### src/rtl/div_pkg.sv
// Shared types and constants for the divider issue/capture stage.
// Used by div_req_fifo and div_issue_ctrl.
package div_pkg;

  localparam int DIV_A_W       = 32;
  localparam int DIV_B_W       = 16;
  localparam int DIV_R_W       = 32;
  // Widest tag a request entry can carry; the top zero-extends its TAG_W tag into it.
  localparam int DIV_TAG_MAX_W = 16;

  localparam logic [DIV_A_W-1:0] DBZ_QUOTIENT = 32'hFFFF_FFFF;

  typedef enum logic [1:0] {
    IDLE,
    HOLD,
    DONE
  } div_state_t;

  typedef struct packed {
    logic [DIV_A_W-1:0]       a;
    logic [DIV_B_W-1:0]       b;
    logic [DIV_TAG_MAX_W-1:0] tag;
  } div_req_t;

  // A zero divisor is resolved locally and never reaches the divider.
  function automatic logic req_is_dbz(input div_req_t req);
    return (req.b == '0);
  endfunction

endpackage

### src/rtl/div_req_fifo.sv
// Request FIFO for the divider issue stage.
// Power-of-two depth, pointer wrap modulo DEPTH, extra pointer bit separates full/empty.
// Head entry is read combinationally so a popped entry can be consumed in the same cycle.
module div_req_fifo
  import div_pkg::*;
#(
  parameter int DEPTH = 4
) (
  input  logic     clk,
  input  logic     rst_n,
  input  logic     push,
  input  div_req_t din,
  input  logic     pop,
  output div_req_t dout,
  output logic     full,
  output logic     empty
);

  localparam int PTR_W = $clog2(DEPTH);

  logic [PTR_W:0]   wr_ptr_reg;
  logic [PTR_W:0]   rd_ptr_reg;
  logic [PTR_W-1:0] wr_idx;
  logic [PTR_W-1:0] rd_idx;
  logic             do_push;
  logic             do_pop;
  div_req_t         mem [DEPTH];

  assign wr_idx  = wr_ptr_reg[PTR_W-1:0];
  assign rd_idx  = rd_ptr_reg[PTR_W-1:0];
  assign empty   = (wr_ptr_reg == rd_ptr_reg);
  assign full    = (wr_ptr_reg[PTR_W] != rd_ptr_reg[PTR_W]) && (wr_idx == rd_idx);
  assign do_push = push && !full;
  assign do_pop  = pop && !empty;
  assign dout    = mem[rd_idx];

  // Storage array: written at the tail, no reset needed since flags gate visibility.
  always_ff @(posedge clk) begin
    if (do_push) begin
      mem[wr_idx] <= din;
    end
  end

  // Read/write pointers; simultaneous push and pop leaves occupancy unchanged.
  always_ff @(posedge clk or negedge rst_n) begin
    if (!rst_n) begin
      wr_ptr_reg <= '0;
      rd_ptr_reg <= '0;
    end else begin
      if (do_push) begin
        wr_ptr_reg <= wr_ptr_reg + 1'b1;
      end
      if (do_pop) begin
        rd_ptr_reg <= rd_ptr_reg + 1'b1;
      end
    end
  end

endmodule

### src/rtl/div_issue_ctrl.sv
// Issue/capture stage in front of the combinational 32/16 divider.
// Queues requests, holds divider operands stable for MC_CYCLES cycles, captures the
// result into an output register with valid/ready. Zero divisors bypass the divider.
// Optional feature: define DIV_REM_CHECK_EN to add the sticky rem_err remainder check.
module div_issue_ctrl
  import div_pkg::*;
#(
  parameter int DEPTH     = 4,
  parameter int MC_CYCLES = 3,
  parameter int TAG_W     = 4
) (
  input  logic               clk,
  input  logic               rst_n,
  input  logic               in_valid,
  output logic               in_ready,
  input  logic [DIV_A_W-1:0] in_a,
  input  logic [DIV_B_W-1:0] in_b,
  input  logic [TAG_W-1:0]   in_tag,
  output logic [DIV_A_W-1:0] div_a,
  output logic [DIV_B_W-1:0] div_b,
  input  logic [DIV_A_W-1:0] div_q,
  input  logic [DIV_R_W-1:0] div_r,
  output logic               out_valid,
  input  logic               out_ready,
  output logic [DIV_A_W-1:0] out_q,
  output logic [DIV_R_W-1:0] out_r,
  output logic [TAG_W-1:0]   out_tag,
  output logic               out_dbz
`ifdef DIV_REM_CHECK_EN
  ,
  output logic               rem_err
`endif
);

  // Counter only needs to hold MC_CYCLES-1.
  localparam int CNT_W = (MC_CYCLES > 1) ? $clog2(MC_CYCLES) : 1;
  localparam logic [CNT_W-1:0] CNT_LOAD = CNT_W'(MC_CYCLES - 1);

  div_state_t         state_reg;
  div_state_t         state_next;
  logic [CNT_W-1:0]   cnt_reg;
  logic [DIV_A_W-1:0] div_a_reg;
  logic [DIV_B_W-1:0] div_b_reg;
  logic [TAG_W-1:0]   tag_reg;
  logic [DIV_A_W-1:0] out_q_reg;
  logic [DIV_R_W-1:0] out_r_reg;
  logic [TAG_W-1:0]   out_tag_reg;
  logic               out_dbz_reg;

  div_req_t req_in;
  div_req_t head_req;
  logic     fifo_full;
  logic     fifo_empty;
  logic     fifo_push;
  logic     fifo_pop;
  logic     take;
  logic     load_op;
  logic     load_dbz;
  logic     capture;

  // Upper tag bits of a queued entry are always zero-extension padding.
  logic     unused_tag_bits;
  assign unused_tag_bits = ^head_req.tag;

  // Pack the incoming request into a queue entry.
  always_comb begin
    req_in     = '0;
    req_in.a   = in_a;
    req_in.b   = in_b;
    req_in.tag = DIV_TAG_MAX_W'(in_tag);
  end

  assign fifo_push = in_valid && !fifo_full;

  div_req_fifo #(
    .DEPTH (DEPTH)
  ) u_fifo (
    .clk   (clk),
    .rst_n (rst_n),
    .push  (fifo_push),
    .din   (req_in),
    .pop   (fifo_pop),
    .dout  (head_req),
    .full  (fifo_full),
    .empty (fifo_empty)
  );

  // Next-state logic; DONE with a handshake pops the next request directly.
  always_comb begin
    state_next = state_reg;
    take       = 1'b0;
    fifo_pop   = 1'b0;
    load_op    = 1'b0;
    load_dbz   = 1'b0;
    capture    = 1'b0;
    case (state_reg)
      IDLE: begin
        take = !fifo_empty;
      end
      HOLD: begin
        if (cnt_reg == '0) begin
          capture    = 1'b1;
          state_next = DONE;
        end
      end
      DONE: begin
        if (out_ready) begin
          if (!fifo_empty) begin
            take = 1'b1;
          end else begin
            state_next = IDLE;
          end
        end
      end
      default: begin
        state_next = IDLE;
      end
    endcase
    if (take) begin
      fifo_pop = 1'b1;
      if (req_is_dbz(head_req)) begin
        load_dbz   = 1'b1;
        state_next = DONE;
      end else begin
        load_op    = 1'b1;
        state_next = HOLD;
      end
    end
  end

  // State register.
  always_ff @(posedge clk or negedge rst_n) begin
    if (!rst_n) begin
      state_reg <= IDLE;
    end else begin
      state_reg <= state_next;
    end
  end

  // Multicycle hold counter: loaded on issue, counts down while holding.
  always_ff @(posedge clk or negedge rst_n) begin
    if (!rst_n) begin
      cnt_reg <= '0;
    end else if (load_op) begin
      cnt_reg <= CNT_LOAD;
    end else if ((state_reg == HOLD) && (cnt_reg != '0)) begin
      cnt_reg <= cnt_reg - 1'b1;
    end
  end

  // Divider operands change only on issue so the divider stays quiet otherwise.
  always_ff @(posedge clk or negedge rst_n) begin
    if (!rst_n) begin
      div_a_reg <= '0;
      div_b_reg <= '0;
      tag_reg   <= '0;
    end else if (load_op) begin
      div_a_reg <= head_req.a;
      div_b_reg <= head_req.b;
      tag_reg   <= head_req.tag[TAG_W-1:0];
    end
  end

  // Result register: loaded by the zero-divisor path or by the end-of-hold capture.
  always_ff @(posedge clk or negedge rst_n) begin
    if (!rst_n) begin
      out_q_reg   <= '0;
      out_r_reg   <= '0;
      out_tag_reg <= '0;
      out_dbz_reg <= 1'b0;
    end else if (load_dbz) begin
      out_q_reg   <= DBZ_QUOTIENT;
      out_r_reg   <= DIV_R_W'(head_req.a);
      out_tag_reg <= head_req.tag[TAG_W-1:0];
      out_dbz_reg <= 1'b1;
    end else if (capture) begin
      out_q_reg   <= div_q;
      out_r_reg   <= div_r;
      out_tag_reg <= tag_reg;
      out_dbz_reg <= 1'b0;
    end
  end

`ifdef DIV_REM_CHECK_EN
  logic rem_err_reg;

  // Sticky flag for a remainder that is out of range for the issued divisor.
  always_ff @(posedge clk or negedge rst_n) begin
    if (!rst_n) begin
      rem_err_reg <= 1'b0;
    end else if (capture && ((div_r[DIV_R_W-1:DIV_B_W] != '0) ||
                             (div_r[DIV_B_W-1:0] >= div_b_reg))) begin
      rem_err_reg <= 1'b1;
    end
  end

  assign rem_err = rem_err_reg;
`endif

  assign in_ready  = !fifo_full;
  assign out_valid = (state_reg == DONE);
  assign div_a     = div_a_reg;
  assign div_b     = div_b_reg;
  assign out_q     = out_q_reg;
  assign out_r     = out_r_reg;
  assign out_tag   = out_tag_reg;
  assign out_dbz   = out_dbz_reg;

endmodule
### config.mk
export PLATFORM = asap7
export DESIGN_NAME = div_issue_ctrl
export DESIGN_NICKNAME = d
export VERILOG_FILES = /design/src/rtl/div_pkg.sv /design/src/rtl/div_req_fifo.sv /design/src/rtl/div_issue_ctrl.sv
export SDC_FILE = /design/constraint.sdc
export NUM_CORES = 1
export LEC_CHECK = 0
export BUFFER_PORTS_ARGS = -buffer_cell BUFx2_ASAP7_75t_R
export CAP_MARGIN = 20
export CORE_AREA = 0.8 0.8 21.8 22
export CORNER = BC
export CTS_CLUSTER_SIZE = 24
export DETAILED_ROUTE_END_ITERATION = 16
export DIE_AREA = 0 0 22.6 22.8
export GPL_TIMING_DRIVEN = 1
export PLACE_DENSITY_LB_ADDON = 0.2
export RECOVER_POWER = 50
export SLEW_MARGIN = 25
export SYNTH_ARGS = -nofsm -noshare
export SYNTH_HDL_FRONTEND = slang
export SYNTH_SLANG_ARGS = --single-unit
### constraint.sdc
# times in ps, capacitances in fF
create_clock -name clk -period 380 [get_ports clk]
set_clock_uncertainty 15 [all_clocks]
set_input_delay 76 -clock clk [delete_from_list [all_inputs] [get_ports clk]]
set_output_delay 76 -clock clk [all_outputs]
set_load 1 [all_outputs]
=== Word-level counts from Yosys, hierarchy flattened ===
Memory sizes are Yosys's and may differ from the RTL's.
Index checks and enable logic that the tools add are counted.

* Register bits after elaboration: 131
* Bits in writable memories: 208
* Bits of input ports: 120
* Output and inout port bits: 119
* Word-level logic and storage cells: 66
* Memories kept: 1

{| class="wikitable"
|+ Memories
! name !! words !! width !! rd ports !! clocked after memory_dff !! write ports !! line !! text
|-
| u_fifo.mem || 4 || 52 || 1 || 0 || 1 || div_req_fifo.sv:27 || <nowiki>div_req_t mem [DEPTH];</nowiki>
|}

* $add $sub $neg: 3
* Equality and inequality tests: 9
* Multiplexer cells: 28
* Reductions and logical operators: 14

{| class="wikitable"
|+ Operators by type and width
! operator !! count
|-
| 32-bit 2-to-1 mux || 4
|-
| 16-bit zero test || 1
|-
| 2-bit 2-to-1 mux || 7
|-
| 1-bit 2-to-1 mux || 13
|-
| 4-bit 2-to-1 mux || 2
|-
| 3-bit by 1-bit adder with 3-bit output (second input constant) || 2
|-
| 3-bit by 1-bit != test with 1-bit output (second input constant) || 2
|-
| 2-bit case mux with 3 select lines || 1
|-
| 2-bit nonzero test || 3
|-
| 1-bit logical AND || 5
|-
| 2-bit zero test || 2
|-
| 4-bit AND reduction || 1
|-
| 3-bit == test || 1
|-
| 3-bit != test (second input constant) || 1
|-
| 2-bit by 1-bit == test with 1-bit output (second input constant) || 1
|-
| 2-bit == test || 1
|-
| 2-bit == test (second input constant) || 1
|-
| 1-bit zero test || 2
|-
| 2-bit != test (second input constant) || 1
|-
| 1-bit case mux with 2 select lines || 1
|-
| 2-bit by 1-bit subtractor with 2-bit output (second input constant) || 1
|-
| 1-bit != test || 1
|}

=== Longest topological paths before layout ===
Gate-level depths: netlist of run 1.

* Depth after elaboration: 7
* Gate-level depth with buffers: 11
* Gate-level depth less buffers: 6

=== Modules after synthesis ===
From an unflattened synthesis of run 1, not the netlist that was laid out.

* Cell total of the unflattened synthesis: 2,189
* Area, all modules: 274.702 um2

{| class="wikitable"
|+ Modules (own cells, without submodules)
! module !! times used !! cells an instance !! area an instance (um2) !! sequential area each (um2)
|-
| div_req_fifo || 1 || 1,507 || 180.194 || 76.924
|-
| div_issue_ctrl || 1 || 682 || 94.508 || 47.385
|}

=== Least setup slack after synthesis of run 1 ===
OpenSTA, ideal clock, no wires.

* Kind: flip-flop to flip-flop
* From: register u_fifo.rd_ptr_reg[0]
* To: register out_q_reg[10], in the netlist out_q[10]
* Library setup time: 14.9 ps
* Arrival time: 248.4 ps
* Required time: 350.1 ps
* Setup slack: 101.7 ps
* Cell stages (with the launch flop): 12
* Path buffers: 6
* Clock period less this slack: 278.3 ps
* Path through: DFFASRHQNx1 -> BUFx6f -> BUFx12f -> BUFx12f -> OA211x2 -> OR4x1 -> OR4x1 -> BUFx6f -> OR3x1 -> BUFx6f -> BUFx12f -> NAND2x2

* Word-level cells in the longest chain between the ends: 6
* Elaborated cells on any way between the ends: 11
* Those cells by class: eq/ne (1); mux (6); reduce/logical (3); memory (1)

{| class="wikitable"
|+ Ends and longest elaborated chain
! what !! line !! text
|-
| start: declaration || div_req_fifo.sv:22 || <nowiki>logic [PTR_W:0] rd_ptr_reg;</nowiki>
|-
| start signal: assignment || div_req_fifo.sv:54 || <nowiki>rd_ptr_reg <= rd_ptr_reg + 1'b1;</nowiki>
|-
| parallel branches: the longest is 4 deep, another holds memory read 4 x 52 bit || - ||
|-
| 1-bit 2-to-1 mux (*) || div_issue_ctrl.sv:119 || <nowiki>if (take) begin</nowiki>
|-
| 32-bit 2-to-1 mux or 2-bit nonzero test (tied branches) || - ||
|-
| end signal: assignment || div_issue_ctrl.sv:177 || <nowiki>out_q_reg <= div_q;</nowiki>
|-
| end: declaration || div_issue_ctrl.sv:45 || <nowiki>logic [DIV_A_W-1:0] out_q_reg;</nowiki>
|}

Every way passes the cells marked *.
A chain may end at the register's enable or synchronous reset.

=== Final worst setup path of run 1 ===
* From: register u_fifo.rd_ptr_reg[0]
* To: register out_r_reg[14], in the netlist out_r[14]

* Word-level cells in the longest chain between the ends: 6
* Elaborated cells on any way between the ends: 11
* Those cells by class: eq/ne (1); mux (6); reduce/logical (3); memory (1)

{| class="wikitable"
|+ Ends and longest elaborated chain
! what !! line !! text
|-
| parallel branches: the longest is 6 deep, another holds memory read 4 x 52 bit || - ||
|-
| end signal: assignment || div_issue_ctrl.sv:173 || <nowiki>out_r_reg <= DIV_R_W'(head_req.a);</nowiki>
|-
| end signal: assignment || div_issue_ctrl.sv:178 || <nowiki>out_r_reg <= div_r;</nowiki>
|-
| end: declaration || div_issue_ctrl.sv:46 || <nowiki>logic [DIV_R_W-1:0] out_r_reg;</nowiki>
|}

Several ways; the timed one is not identified.

==> impl_metrics.toml, run 1 <==
[placement]
port_buffers = 238
gp_congestion = 0.547
dp_hpwl_um = 3540
pre_cts_ws_ps = 47.0

[clock_network]
cts_buffer_depth = 3
clk-insertion-delay-late_ps = 74
cts_resized = 0
clock-sinks = 339
ctsHoldBuffers = 0
cts_buffers = 40
htree_levels = 2
path_clk_slew_ps = 12
root_buffer = "BUFx4"
post-cts-setup-buffers = 0
cts_tree = "built"

[flow_run]
max_cap_viol_count = 0

[timing]
worst_slack_ps = 28.8
post-route-min-period_ps = 351
worst_slew_pin_slew_ps = 206
finalHoldViolCount = 0
slew_viol_final = 0
setup_viol = 0
finalCritPeriodShare = 0.924
tns_ps = 0
whs_ps = 4.89
fmax_ghz = 2.85
rsz0062_at_grt = "false"
maxSlewHeadroom = 0.357

[power]
leakagePower_nw = 144
power_mw = 8.46
max-vdd-ir-drop_uv = 10900
p_int_mw = 5.43
power.share.sequential = 0.354
p_per_area_nw_per_um2 = 31500
swShare = 0.358
clkPwrFrac = 0.135
combPwrFrac = 0.511
p_switching_mw = 3.03

[synthesis]
synth_warnings = 1
yosysTopAreaCell = "DFFHQNx1"
netlist_instances = 1817
syn_area_sq_um = 239
synth_cell_types = 28
synth_top_area_share = 0.254
yosys-top-cells-area = "DFFHQNx1, DFFASRHQNx1, AO21x1"
synth_area_per_cell_sq_um = 0.132
ys_seq_elements = 339
ys_seq_area_frac = 0.461

[drt]
first_iter_violations = 467
via_count = 16700
avgRoutedWirePerCell_um = 2.21
dr_wl_m4_um = 606
ant_nets = 0
dr.pass1.iters = 6
m3_wirelength_um = 2280
drcViolationCount = 0
totalWireLength_um = 5110
wl_m2_um = 2070
via_per_inst = 7.22

[die]
rows = 78
pin_count = 239
die_area_sq_um = 515
core-area_sq_um = 441
fp.dieH_um = 22.8
initial_core_util = 0.542
die_x_um = 22.6

[grt]
grt_pass1_vias = 15000
grt_overflow_total = 0
grt_pass1_wl_um = 7910
grt_max_degree = 125
grt_use_total = 0.117

[critical_path]
critPathMaxFanout = 42
reg2regPathDepth = 8
r2r_setup_slack_ps = 29
path_class = "flop to flop"
crit_chain = "BUFx6f > NAND2x1 > OA211x2 > OR4x1 > OR4x2 > NOR3x1 > BUFx3 > OA21x2"
slowest_stage = "OR4x2"
cpPeakStageDelay_ps = 56
start_kind = "flop"
critPathBufInv = 2
end_kind = "flop"
regToRegEndpoint = "out_r[14]"
cp.required_ps = 421
cpLargestDelayFamily = "simple AND/OR/NAND/NOR gates"
arrival_ps = 392
crit-reg2reg-launch = "u_fifo.rd_ptr_reg[0]"

[cells_and_area]
drive_gt1_frac = 0.331
syn_to_final_growth_pct = 12.4
largest_register_ffs = 208
regMostFlops = "u_fifo.mem"
fin_nets = 2244
diodes = 0

[worst_hold_path]
hold_depth = 2
min-delay-path-class = "input pin to flop"
hp-start = "in_b[12]"
min_to = "u_fifo.mem[1][16]"

[outcome]
status = "complete, no violations"
## power by group through the flow
stage / sequential (mW) / clock, mW / combinational [mW]
final: 3.00 / 1.14 / 4.32
after global routing: 3.03 / 1.20 / 4.53
after CTS: 3.00 / 1.15 / 4.32
after detailed placement: 3.03 / 0 / 4.31
after global placement: 3.03 / 0 / 4.26
after floorplan: 2.98 / 0 / 3.75
## cell type report
cell class,instances,area (sq um)
multi-input combinational,1078,105
sequential,339,110
inverter,251,11.0
fill,2392,172
clock buffer,68,10.2
tap,156,4.55
timing repair buffer,283,22.0
clock inverter,2,0.146
tie,131,5.73
## through the flow
step	instances	util	instance area, sq um
floorplan	1947	-	245
global placement	2234	0.586	258
detailed placement	2234	0.586	258
CTS	2304	0.609	269
global route	2308	0.609	269
finish	2308	0.609	269
## cell usage in the layout (no fill, tap or decap)
master and count:
INVx2 1, BUFx2 260, XNOR2x2 3, NOR2x1 185, INVx1 250, NOR3x1 1
XOR2x2 5, OR4x2 2, NAND2x2 31, AOI22x1 1, OA211x2 116, AND3x1 4
AO21x1 324, DFFASRHQNx1 131, OR4x1 44, BUFx6f 14, AND2x2 51, BUFx3 21
INVx3 2, AOI21x1 53, OAI21x1 10, OA22x2 1, DFFHQNx1 208, OR3x2 2
BUFx12 4, NAND2x1 94, OA21x2 142, BUFx8 41, OR3x1 4, BUFx4f 6
TIEHIx1 131, BUFx4 5, OR2x2 5
## cells by family after synthesis
group	count (synthesis)	share of synthesized area
buffers and inverters	399	0.100
other	1	0.000183
flip-flops	339	0.461
AO/OA/AOI/OAI	647	0.268
XOR/XNOR	8	0.00537
AND/OR/NAND/NOR	423	0.165
## synth_stat cells
library cell / number
AND2x2: 51
AND3x1: 4
AO21x1: 324
AOI21x1: 53
AOI22x1: 1
BUFx12f: 5
BUFx2: 112
BUFx3: 13
BUFx4f: 9
BUFx6f: 9
DFFASRHQNx1: 131
DFFHQNx1: 208
INVx1: 250
INVx2: 1
NAND2x1: 95
NAND2x2: 30
NOR2x1: 185
NOR3x1: 1
OA211x2: 116
OA21x2: 142
OA22x2: 1
OAI21x1: 10
OR2x2: 5
OR3x1: 6
OR4x1: 46
TIEHIx1: 1
XNOR2x2: 3
XOR2x2: 5
## how the worst max path moves through the flow
stage	startpoint	cells after the start	to	slack, ps
floorplan	u_fifo.rd_ptr_reg[0]	11	out_q[10]	102
global placement	u_fifo.rd_ptr_reg[0]	8	out_q[27]	53
detailed placement	u_fifo.rd_ptr_reg[0]	8	out_r[14]	47
CTS	u_fifo.rd_ptr_reg[0]	8	out_r[14]	41
global route	u_fifo.rd_ptr_reg[1]	8	u_fifo.mem[3][3]	23
finish	u_fifo.rd_ptr_reg[0]	8	out_r[14]	29
## per-layer routing
metal,vias up,part of all wire,GRT usage
M1,6428,-,-
M2,9004,0.41,0.307
M3,1071,0.45,0.214
M4,168,0.12,0.0320
M5,0,0.030,0.0257
M6,0,0,0
M7,-,0,0
## worst register-to-register path, stage by stage (launching register included)
cell and delay (ps):
DFFASRHQNx1 48, BUFx6f 27, NAND2x1 22, OA211x2 30, OR4x1 30, OR4x2 56, NOR3x1 21, BUFx3 37
OA21x2 49
Note: power is estimated with default switching activity, not from simulation.
==> run 2, diff against run 1 <==
- CELL_PAD_IN_SITES_DETAIL_PLACEMENT: unset -> 1
- CELL_PAD_IN_SITES_GLOBAL_PLACEMENT: unset -> 2
- CORE_AREA: 0.8 0.8 21.8 22 -> 1.2 1.2 25.2 25.4
- DIE_AREA: 0 0 22.6 22.8 -> 0 0 26.4 26.6
- clock period: 380 -> 450 ps (I/O delays scaled with it)
==> run 2 against run 1 <==
- cell area shrank 1.6%
- critical path depth shrank 1
- clock power shrank 28%
- combinational power shrank 15%
- final cell count shrank 1.3%
- sequential power shrank 16%
- die area grew 36%
==> impl_metrics.toml, run 2 (synthesized netlist as in run 1, its figures left out) <==
[critical_path]
slowest_stage = "BUFx2"
arrival_ps = 450
cp.required_ps = 492
critPathMaxFanout = 54
regToRegEndpoint = "u_fifo.mem[0][31]"
reg2regPathDepth = 7
cpPeakStageDelay_ps = 92
critPathBufInv = 2
r2r_setup_slack_ps = 42
end_kind = "flop"
crit-reg2reg-launch = "u_fifo.rd_ptr_reg[1]"
crit_chain = "BUFx2 > XOR2x2 > OR3x1 > AND3x1 > NAND2x1 > BUFx2 > OA21x2"
start_kind = "flop"
path_common_cell = "BUFx2"
cpLargestDelayFamily = "buffers and inverters"
startpoint = "u_fifo.rd_ptr_reg[1]"
path_class = "flop to flop"

[timing]
tns_ps = 0
finalCritPeriodShare = 0.907
maxSlewHeadroom = 0.126
rsz0062_at_grt = "false"
worst_slew_pin_slew_ps = 280
finalHoldViolCount = 0
slew_viol_final = 0
post-route-min-period_ps = 408
setup_viol = 0
fmax_ghz = 2.45
worst_slack_ps = 42.0
whs_ps = 21.6

[placement]
gp_congestion = 0.556
pre_cts_ws_ps = 88.9
port_buffers = 238
dp_hpwl_um = 3970
dp.cells = 2244
dpl_cell_area_sq_um = 258

[drt]
via_count = 16500
via_per_inst = 7.23
first_iter_violations = 390
ant_nets = 0
avgRoutedWirePerCell_um = 2.52
m3_wirelength_um = 2570
drcViolationCount = 0
totalWireLength_um = 5740
dr.pass1.iters = 4
wl_m2_um = 2540
dr_wl_m4_um = 446

[grt]
grt_overflow_total = 0
grt_pass1_wl_um = 8630
grt_use_total = 0.0958
grt_max_degree = 96
grt_pass1_vias = 15200

[clock_network]
htree_levels = 1
clk-insertion-delay-late_ps = 69
cts_resized = 0
path_clk_slew_ps = 18
root_buffer = "BUFx8"
cts_tree = "built"
clock-sinks = 339
post-cts-setup-buffers = 0
cts_buffers = 19
ctsHoldBuffers = 0
cts_buffer_depth = 3

[die]
pin_count = 239
die_x_um = 26.4
die_area_sq_um = 702
core-area_sq_um = 575
initial_core_util = 0.416
fp.dieH_um = 26.6
rows = 89

[cells_and_area]
diodes = 0
largest_register_ffs = 208
regMostFlops = "u_fifo.mem"
final_cell_area_sq_um = 265
drive_gt1_frac = 0.314
stdcell_count = 2277
layout_common_cells = "AO21x1, BUFx2, INVx1"
final_common_cell = "AO21x1"
fin_nets = 2207
fin_util = 0.460
syn_to_final_growth_pct = 10.6

[flow_run]
max_cap_viol_count = 0

[worst_hold_path]
hp-start = "in_a[24]"
min-delay-path-class = "input pin to flop"
min_to = "u_fifo.mem[1][44]"
hold_depth = 2

[power]
p_per_area_nw_per_um2 = 26600
max-vdd-ir-drop_uv = 6300
power_mw = 7.02
leakagePower_nw = 140

[outcome]
status = "complete, no violations"
run 2: how the worst max path moves through the flow:
stage	endpoint	slack (ps)	depth (start not counted)
detailed placement	out_q[17]	89	8
CTS	div_a[11]	85	7
global route	u_fifo.mem[0][31]	30	7
finish	u_fifo.mem[0][31]	42	7
floorplan	out_q[10]	172	11
global placement	out_q[17]	91	8
run 2: worst reg2reg max path, delay by kind of cell, from the launching register on:
family                 cells  stage delay, ps
buffers and inverters      2             137
AO/OA/AOI/OAI              1              57
XOR/XNOR                   1              32
flip-flops                 1              48
AND/OR/NAND/NOR            3             109
run 2: report_power, final:
part / total, mW / internal [mW] / switching (mW)
registers: 2.52 / 2.16 / 0.358
clock network: 0.825 / 0.428 / 0.397
logic: 3.68 / 1.87 / 1.82
total: 7.02 / 4.45 / 2.57
run 2: routing by layer:
metal	part of all wire	global-route usage
M2	0.44	0.244
M4	0.078	0.0235
M3	0.45	0.181
M5	0.033	0.0216
M6	0	0
M7	0	0
run 2: cell type report:
type | count | area [sq um]
clock buffer | 32 | 7.10
clock inverter | 1 | 0.0583
fill | 3765 | 310
inverter | 251 | 11.0
multi-input combinational | 1078 | 105
sequential | 339 | 110
tap | 178 | 5.19
tie | 131 | 5.73
timing repair buffer | 267 | 20.3
==> run 3, diff against run 2 <==
- RECOVER_POWER: 50 -> 25
- clock period: 450 -> 500 ps (I/O delays scaled with it)
==> run 3 against run 2 <==
- global-route usage about the same
- non-clock buffer count grew 3
- total power down 9.9%
- largest cell class unchanged
- die area is the same
- first-iteration DRC count rose by 16%
- sequential share of layout area is essentially flat
- critical path depth stayed put
==> impl_metrics.toml, run 3 (synthesized netlist as in run 1, its figures left out) <==
[outcome]
status = "complete, no violations"

[timing]
worst_slew_pin_slew_ps = 223
maxSlewHeadroom = 0.303
slew_viol_final = 0
finalHoldViolCount = 0
rsz0062_at_grt = "false"
setup_viol = 0
post-route-min-period_ps = 442
tns_ps = 0
fmax_ghz = 2.26
finalCritPeriodShare = 0.884

[power]
combPwrFrac = 0.523
p_per_area_nw_per_um2 = 23900
swShare = 0.368
power_mw = 6.33
max-vdd-ir-drop_uv = 6580
leakagePower_nw = 140
p_switching_mw = 2.33
power.share.sequential = 0.360
clkPwrFrac = 0.117
p_int_mw = 4.00

[clock_network]
root_buffer = "BUFx8"
cts_tree = "built"
path_clk_slew_ps = 15
clock-sinks = 339
clk-insertion-delay-late_ps = 69
post-cts-setup-buffers = 0
htree_levels = 1
cts_buffers = 19
cts_resized = 0
ctsHoldBuffers = 0
cts_buffer_depth = 3

[grt]
grt_use_m4 = 0.0243
grt.busiest_layer = "M2"
grt_overflow_total = 0
grt_pass1_vias = 15400
grt_pass1_wl_um = 8700
grt_use_total = 0.0960
grt_max_degree = 86
grtUsagem2 = 0.240
use_m3 = 0.184

[cells_and_area]
regMostFlops = "u_fifo.mem"
layout_common_cells = "AO21x1, INVx1, BUFx2"
diodes = 0
fin_util = 0.461
syn_to_final_growth_pct = 10.7
largest_register_ffs = 208
drive_gt1_frac = 0.315
final_common_cell = "AO21x1"
fin_nets = 2210
multi_input_area_sq_um = 105
final-seq-area_sq_um = 110
nFillCells = 3729
stdcell_count = 2278

[drt]
via_per_inst = 7.22
ant_nets = 0
drcViolationCount = 0
wl_m2_um = 2530
first_iter_violations = 453
m3_wirelength_um = 2590
via_count = 16500
dr.pass1.iters = 4
dr_wl_m4_um = 426
avgRoutedWirePerCell_um = 2.52
totalWireLength_um = 5740

[critical_path]
slowest_stage = "DFFASRHQNx1"
end_kind = "flop"
cpPeakStageDelay_ps = 81
critPathMaxFanout = 72
start_kind = "flop"
crit_chain = "INVx2 > OA211x2 > OR4x1 > OR4x2 > BUFx3 > OA211x2 > AOI21x1"
cp.required_ps = 535
path_class = "flop to flop"
cpLargestDelayFamily = "compound AO/OA/AOI/OAI gates"
path_common_cell = "OA211x2"
arrival_ps = 477
critPathBufInv = 2

[placement]
gp_congestion = 0.561
port_buffers = 238
dp.cells = 2247
dp_hpwl_um = 3980

[die]
die_x_um = 26.4
pin_count = 239
rows = 89
die_area_sq_um = 702
core-area_sq_um = 575
fp.dieH_um = 26.6
initial_core_util = 0.416

[flow_run]
max_cap_viol_count = 0

[worst_hold_path]
min-delay-path-class = "flop to flop"
[run 3: cell types whose count changed in the layout (fill, tap and decap cells not counted), moves of 3 or more]
cell,change
BUFx2,-13
BUFx4f,-3
BUFx6f,-3
BUFx3,+14
INVx3,+4
[run 3: final cells by class]
| cell class | count | area share |
|---|---|---|
| tie | 131 | 0.0216 |
| multi-input combinational | 1078 | 0.396 |
| sequential | 339 | 0.417 |
| inverter | 251 | 0.0415 |
| clock inverter | 6 | 0.00198 |
| tap | 178 | 0.0196 |
| clock buffer | 25 | 0.0250 |
| timing repair buffer | 270 | 0.0773 |
[run 3: worst paths after layout]
| check | start | end | slack [ps] | cells after the start |
|---|---|---|---|---|
| worst max-delay path | u_fifo.rd_ptr_reg[1] | div_a[6] | 58 | 7 |
| worst min-delay path | div_b[1] | div_b[1] | 24 | 1 |
| worst max register to register | u_fifo.rd_ptr_reg[1] | div_a[6] | 58 | 7 |
| worst min register to register | div_b[1] | div_b[1] | 24 | 1 |
| max in group asynchronous | rst_n | out_r[26] | 259 | 2 |
| min in group asynchronous | rst_n | out_q[7] | 58 | 1 |
[run 3: through the flow]
stage | hold slack [ps] | cell area (sq um) | setup WS (ps)
2_1_floorplan | 23.0 | 245 | 222
3_3_place_gp | 24.1 | 258 | 102
3_5_place_dp | 24.5 | 258 | 96.8
4_1_cts | 24.7 | 265 | 93.0
5_1_grt | 25.5 | 265 | 58.7
6_report | 24.4 | 265 | 58.1
[run 3: power groups by stage]
stage | clock [mW] | combinational (mW) | sequential (mW)
after global placement | 0 | 3.28 | 2.31
after floorplan | 0 | 2.85 | 2.26
final | 0.742 | 3.31 | 2.28
after CTS | 0.754 | 3.32 | 2.28
after global routing | 0.779 | 3.48 | 2.31
after detailed placement | 0 | 3.31 | 2.31
[run 3: metal layers]
layer,vias up,part of all wire
M3,665,0.45
M4,165,0.074
M7,-,0
M1,6342,-
M6,0,0
M5,0,0.033
M2,9281,0.44
